===== src/rtl/player_link_rx.sv =====
// Player-2 control link receiver: SPI-style frame deserialiser with sync/checksum check.
// Define PLAYER_LINK_HOLD_EN to keep the last good controls when the link times out.
module player_link_rx #(
  parameter int unsigned FRAME_TIMEOUT = 100000,
  parameter int unsigned LINK_TIMEOUT  = 10000000
) (
  input  logic       clk,
  input  logic       reset,
  input  logic       link_sclk,
  input  logic       link_cs_n,
  input  logic       link_sdin,
  output logic       ctrl_valid,
  output logic       move_left,
  output logic       move_right,
  output logic       jump,
  output logic [1:0] attack,
  output logic       link_up,
  output logic [7:0] frame_err_count
);

  localparam int FT_W = $clog2(FRAME_TIMEOUT + 1);
  localparam int LT_W = $clog2(LINK_TIMEOUT + 1);
  localparam logic [FT_W-1:0] FT_MAX = FT_W'(FRAME_TIMEOUT);
  localparam logic [LT_W-1:0] LT_MAX = LT_W'(LINK_TIMEOUT);

  typedef enum logic [1:0] {IDLE, SHIFT, CHECK, ABORT} state_t;

  state_t          state_q, state_d;
  logic [2:0]      sclk_q, cs_q;
  logic [1:0]      sdin_q;
  logic [15:0]     sr_q, sr_d;
  logic [4:0]      cnt_q, cnt_d;
  logic [FT_W-1:0] tmo_q, tmo_d;
  logic [LT_W-1:0] lnk_q, lnk_d;
  logic [7:0]      err_q, err_d;
  logic            valid_q, valid_d;
  logic            left_q, left_d;
  logic            right_q, right_d;
  logic            jump_q, jump_d;
  logic [1:0]      atk_q, atk_d;
  logic            up_q, up_d;

  logic sclk_rise, cs_fall, cs_rise, good;

  // cs_n synchroniser resets low so a frame already in flight at
  // reset release never produces a falling edge.
  always_ff @(posedge clk or posedge reset) begin
    if (reset) begin
      sclk_q <= '0;
      cs_q   <= '0;
      sdin_q <= '0;
    end else begin
      sclk_q <= {sclk_q[1:0], link_sclk};
      cs_q   <= {cs_q[1:0], link_cs_n};
      sdin_q <= {sdin_q[0], link_sdin};
    end
  end

  assign sclk_rise = sclk_q[1] & ~sclk_q[2];
  assign cs_fall   = ~cs_q[1] & cs_q[2];
  assign cs_rise   = cs_q[1] & ~cs_q[2];

  assign good = (cnt_q == 5'd16) &&
                (sr_q[15:12] == 4'hA) &&
                (sr_q[3:0] == (sr_q[11:8] ^ sr_q[7:4] ^ 4'h5));

  always_comb begin
    state_d = state_q;
    sr_d    = sr_q;
    cnt_d   = cnt_q;
    tmo_d   = tmo_q;
    lnk_d   = lnk_q;
    err_d   = err_q;
    valid_d = 1'b0;
    left_d  = left_q;
    right_d = right_q;
    jump_d  = jump_q;
    atk_d   = atk_q;
    up_d    = up_q;

    if (lnk_q != LT_MAX) begin
      lnk_d = lnk_q + LT_W'(1);
    end else begin
      up_d = 1'b0;
`ifndef PLAYER_LINK_HOLD_EN
      left_d  = 1'b0;
      right_d = 1'b0;
      jump_d  = 1'b0;
      atk_d   = 2'b00;
`endif
    end

    unique case (state_q)
      IDLE: begin
        if (cs_fall) begin
          state_d = SHIFT;
          cnt_d   = '0;
          tmo_d   = '0;
        end
      end
      SHIFT: begin
        if (sclk_rise) begin
          sr_d  = {sr_q[14:0], sdin_q[1]};
          cnt_d = (cnt_q == 5'd17) ? cnt_q : cnt_q + 5'd1;
        end
        if (cs_rise) begin
          state_d = CHECK;
        end else if (tmo_q == FT_MAX) begin
          state_d = ABORT;
          err_d   = (err_q == 8'hFF) ? err_q : err_q + 8'd1;
        end else begin
          tmo_d = tmo_q + FT_W'(1);
        end
      end
      ABORT: begin
        if (cs_q[1]) state_d = IDLE;
      end
      CHECK: begin
        if (good) begin
          valid_d = 1'b1;
          left_d  = sr_q[11] & ~sr_q[10];
          right_d = sr_q[10] & ~sr_q[11];
          jump_d  = sr_q[9];
          atk_d   = sr_q[8:7];
          lnk_d   = '0;
          up_d    = 1'b1;
        end else begin
          err_d = (err_q == 8'hFF) ? err_q : err_q + 8'd1;
        end
        if (cs_fall) begin
          state_d = SHIFT;
          cnt_d   = '0;
          tmo_d   = '0;
        end else begin
          state_d = IDLE;
        end
      end
    endcase
  end

  always_ff @(posedge clk or posedge reset) begin
    if (reset) begin
      state_q <= IDLE;
      sr_q    <= '0;
      cnt_q   <= '0;
      tmo_q   <= '0;
      lnk_q   <= '0;
      err_q   <= '0;
      valid_q <= 1'b0;
      left_q  <= 1'b0;
      right_q <= 1'b0;
      jump_q  <= 1'b0;
      atk_q   <= '0;
      up_q    <= 1'b0;
    end else begin
      state_q <= state_d;
      sr_q    <= sr_d;
      cnt_q   <= cnt_d;
      tmo_q   <= tmo_d;
      lnk_q   <= lnk_d;
      err_q   <= err_d;
      valid_q <= valid_d;
      left_q  <= left_d;
      right_q <= right_d;
      jump_q  <= jump_d;
      atk_q   <= atk_d;
      up_q    <= up_d;
    end
  end

  assign ctrl_valid      = valid_q;
  assign move_left       = left_q;
  assign move_right      = right_q;
  assign jump            = jump_q;
  assign attack          = atk_q;
  assign link_up         = up_q;
  assign frame_err_count = err_q;

endmodule


===== config.mk =====
export PLATFORM = ihp-sg13g2
export DESIGN_NAME = player_link_rx
export DESIGN_NICKNAME = d
export VERILOG_FILES = /design/src/rtl/player_link_rx.sv
export SDC_FILE = /design/constraint.sdc
export NUM_CORES = 1
export LEC_CHECK = 0
export BUFFER_PORTS_ARGS = -buffer_cell sg13g2_buf_4
export CORE_ASPECT_RATIO = 0.7
export CORE_MARGIN = 17
export CORE_UTILIZATION = 40
export DETAILED_ROUTE_END_ITERATION = 10
export SKIP_LAST_GASP = 1
export SLEW_MARGIN = 20
export SYNTH_ARGS = -nofsm -noshare
export SYNTH_HDL_FRONTEND = slang
export SYNTH_SLANG_ARGS = --single-unit

===== constraint.sdc =====
create_clock -name clk -period 2.1 [get_ports clk]
set_input_delay 0.315 -clock clk [delete_from_list [all_inputs] [get_ports clk]]
set_output_delay 0.315 -clock clk [all_outputs]
set_load 0.05 [all_outputs]

==> metrics list <==
- The flow ran to the end, but the final reports show violations.
* Violations in the final reports: fanout limit
- Clock transition at the registers of the reported paths: 30 ps
- The count of pins over their slew limit was 0.
- Bufs on Longest Clock Path: 2
- Resized cells post-CTS: 0
* PwrDens: 545 nW/µm²
- CTS tree: done
- Counting tap cells, the placed design contains a total of 415 instances.
- Non-Filler Cell Area, Final: 8490 µm²
- Pin count of the biggest net entering global routing: 17
- Setup repair after global routing left no endpoint under its margin.
- Netlist area before placement: 7300 µm²
- Main combinational cell family by area after synthesis: simple AND/OR/NAND/NOR gates
- The number of global-route vias before repair was 3006.
* Routed length on Metal3: 5120 µm
- Total track usage: 0.0512
- The number of nets handed over by synthesis was 386.
- The cell count after synthesis came out at 381.
- After legalization and detailed placement, the total HPWL measured 7320 µm.
- In this run the cell area measured after placement is 7690 µm².
- Basic-gate share of the synthesized area counting and, or, nand and nor cells: 0.210
* Final Critical Period: 1620 ps
- Setup TNS: 0 ps
* Fraction of final layout cells sized beyond drive strength 1: 0.0862
- The max-fanout violation count was 1.
- For this run, design rule violations remaining after detail routing come to 0.
- First DRT Iteration DRCs: 160
- First-pass GRT wire length: 17200 µm
* Critical path required time: 2280 ps
* Syn_area_per_cell: 19.2 µm²
- Finish-stage setup viols: 0
* Height of the die: 147 µm
- Crit. End Element: flop
- 20 I/O pins were placed.
* Number of clock sinks: 87
* Latest clock arrival within the worst-skew pair: 300 ps
- Synthesized flop and latch total: 87
- The library cells used most frequently in the layout, excluding fill and tap cells, are dfrbpq_1, nor2_1, inv_1, xnor2_1, buf_1.
- Register-to-register setup slack: 480 ps
- Starting utilization of the core area: 0.414
- Area fraction of the dominant cell type after synthesis: 0.583
* Worst rel slew slack: 0.816
- Post-synthesis mux area share: 0.0447
- Input and output buffers added on the ports amount to 19.
* Leakage Power: 628 nW
- The root buffer cell chosen for the clock tree is buf_8.
- Floorplan row count: 29
- Weighted congestion reported at the end of routability-driven placement: 0.486
- The detailed router placed 2744 vias in this run.
- Post-detailed-routing wire length: 10000 µm
* Layout-stage area growth over the synthesis result: 16.2%
- Ant. Diodes: 0
* Number of buffers created by CTS: 17
* Number of library cell types mapped by synthesis: 24
- Hold violation count in the final report: 0
- In this run the post-CTS setup repair buffer count came out at 0.
- Via count normalized by instance count: 6.22
* Final cycle utilization of the critical path: 0.771
- The share of the Yosys chip area taken by registers is 0.583.
- Syn. warnings: 1
- Non-filler cells in the finished layout: 441
- By startpoint and endpoint, the worst setup path is classified as reg2reg.
- Number of maximum-capacitance violations: 0
- Maximum level of the CTS H-tree: 4
- Along the worst path, the maximum fanout reaches 6.
* Cell taking the most area after synthesis: dfrbpq_1
- GR Overflow Total: 0
- After clock tree synthesis, the flow added hold-fix buffers numbering 0.
* Startpoint types: flop
- The die covers 28800 µm².
- Total core area: 17600 µm²
- Worst voltage drop across the vdd grid: 12800 µV
- Prevailing post-synth register cell: dfrbpq_1
- In the final routing, the length of wire on Metal2 measures 4780 µm.
- Initial antenna violation count: 0
- The path class of the tightest hold or removal check is in2reg.
- Count of antenna-violating nets left after detailed routing: 0
* Xor-xnor portion of the synthesized cell area: 0.0954
* DRT Pass-1 Iters: 4
- Average wire length per cell after detail routing: 22.7 µm
* Fmax: 617 MHz
- Data arrives at the worst endpoint at 1800 ps.
* Post-synthesis compound-gate area fraction: 0.0375
- The clock arrives with 8.20 ps of skew.
* Largest cells by area after synthesis: dfrbpq_1, xnor2_1, mux2_1
* Metal4 wire length: 98 µm
- The library cell used most frequently in the layout, excluding fill and tap cells, is dfrbpq_1.
- Transition time at the pin with the least slew margin: 461 ps
- Final Net Count: 439
* Post-route core utilization: 0.482
- Well-tap cell count: 0
* Die Wd: 196 µm
-- critical path, cell delays in order, from the launching register on --
cell      delay [ps]
dfrbpq_1         230
nand4_1          280
nor4_2           250
nand4_1          380
nor3_1           190
xnor2_1          130
nor2_1            40
-- path summary, 6_finish.rpt --
check / startpoint / end / cells after the start
max in group asynchronous: reset / tmo_q[5] / 4
hold reg to reg: sclk_q[0] / sclk_q[1] / 0
setup reg to reg: lnk_q[0] / lnk_q[18] / 6
hold / removal: link_sclk / sclk_q[0] / 1
setup / recovery: lnk_q[0] / lnk_q[18] / 6
min in group asynchronous: reset / frame_err_count[5] / 2
-- synthesized netlist by cell type, types with 7 or more instances --
library cell	n
nand2b_1	11
dfrbpq_1	87
nor3_1	9
inv_1	21
buf_1	13
a21oi_1	7
and2_1	11
xnor2_1	30
nor2_1	42
nand4_1	23
xor2_1	18
o21ai_1	19
nor4_1	10
nand2_1	14
nand3_1	21
mux2_1	18
-- kinds of logic (layout without fill, tap and decap cells) --
logic type | count (synthesis) | in the layout
AO/OA/AOI/OAI | 29 | 29
XOR/XNOR | 48 | 48
buffers and inverters | 34 | 94
flip-flops | 87 | 87
multiplexers | 18 | 18
AND/OR/NAND/NOR | 165 | 165
-- per-layer routing --
layer | track usage | part of all wire | vias to the layer above
Metal1 | - | - | 1483
Metal3 | 0.0944 | 0.51 | 35
Metal4 | 0 | 0.0098 | 2
Metal5 | 0 | 0.00060 | -
Metal2 | 0.112 | 0.48 | 1224
-- per-stage QoR --
step                      setup WS, ps  hold slack, ps  power [mW]
after global placement             491             184        2.98
after CTS                          485            98.2        4.66
after floorplan                   72.4             184        2.86
final                              480             107        4.62
after global routing               258            67.6        4.78
after detailed placement           487             187        2.98
-- report_power, final --
group	internal, mW	switching, mW
sequential	2.45	0.109
combinational	0.188	0.213
clock	1.15	0.508
total	3.79	0.829
-- cell type report --
type / count / area [µm²]
Timing Repair Buffer: 47 / 479
Fill cell: 973 / 9140
Sequential cell: 87 / 4260
Inverter: 21 / 114
Clock inverter: 9 / 49.0
Clock buffer: 17 / 749
Multi-Input combinational cell: 260 / 2830
-- registers in the layout (all words and copies together) (netlist names) --
name / count
sdin_q: 2
cs_q: 3
move_left: 1
cnt_q: 5
lnk_q: 24
frame_err_count: 8
attack: 2
ctrl_valid: 1
tmo_q: 17
move_right: 1
state_q: 2
link_up: 1
jump: 1
sr_q: 16
sclk_q: 3
Power figures use the tool's default switching activity.
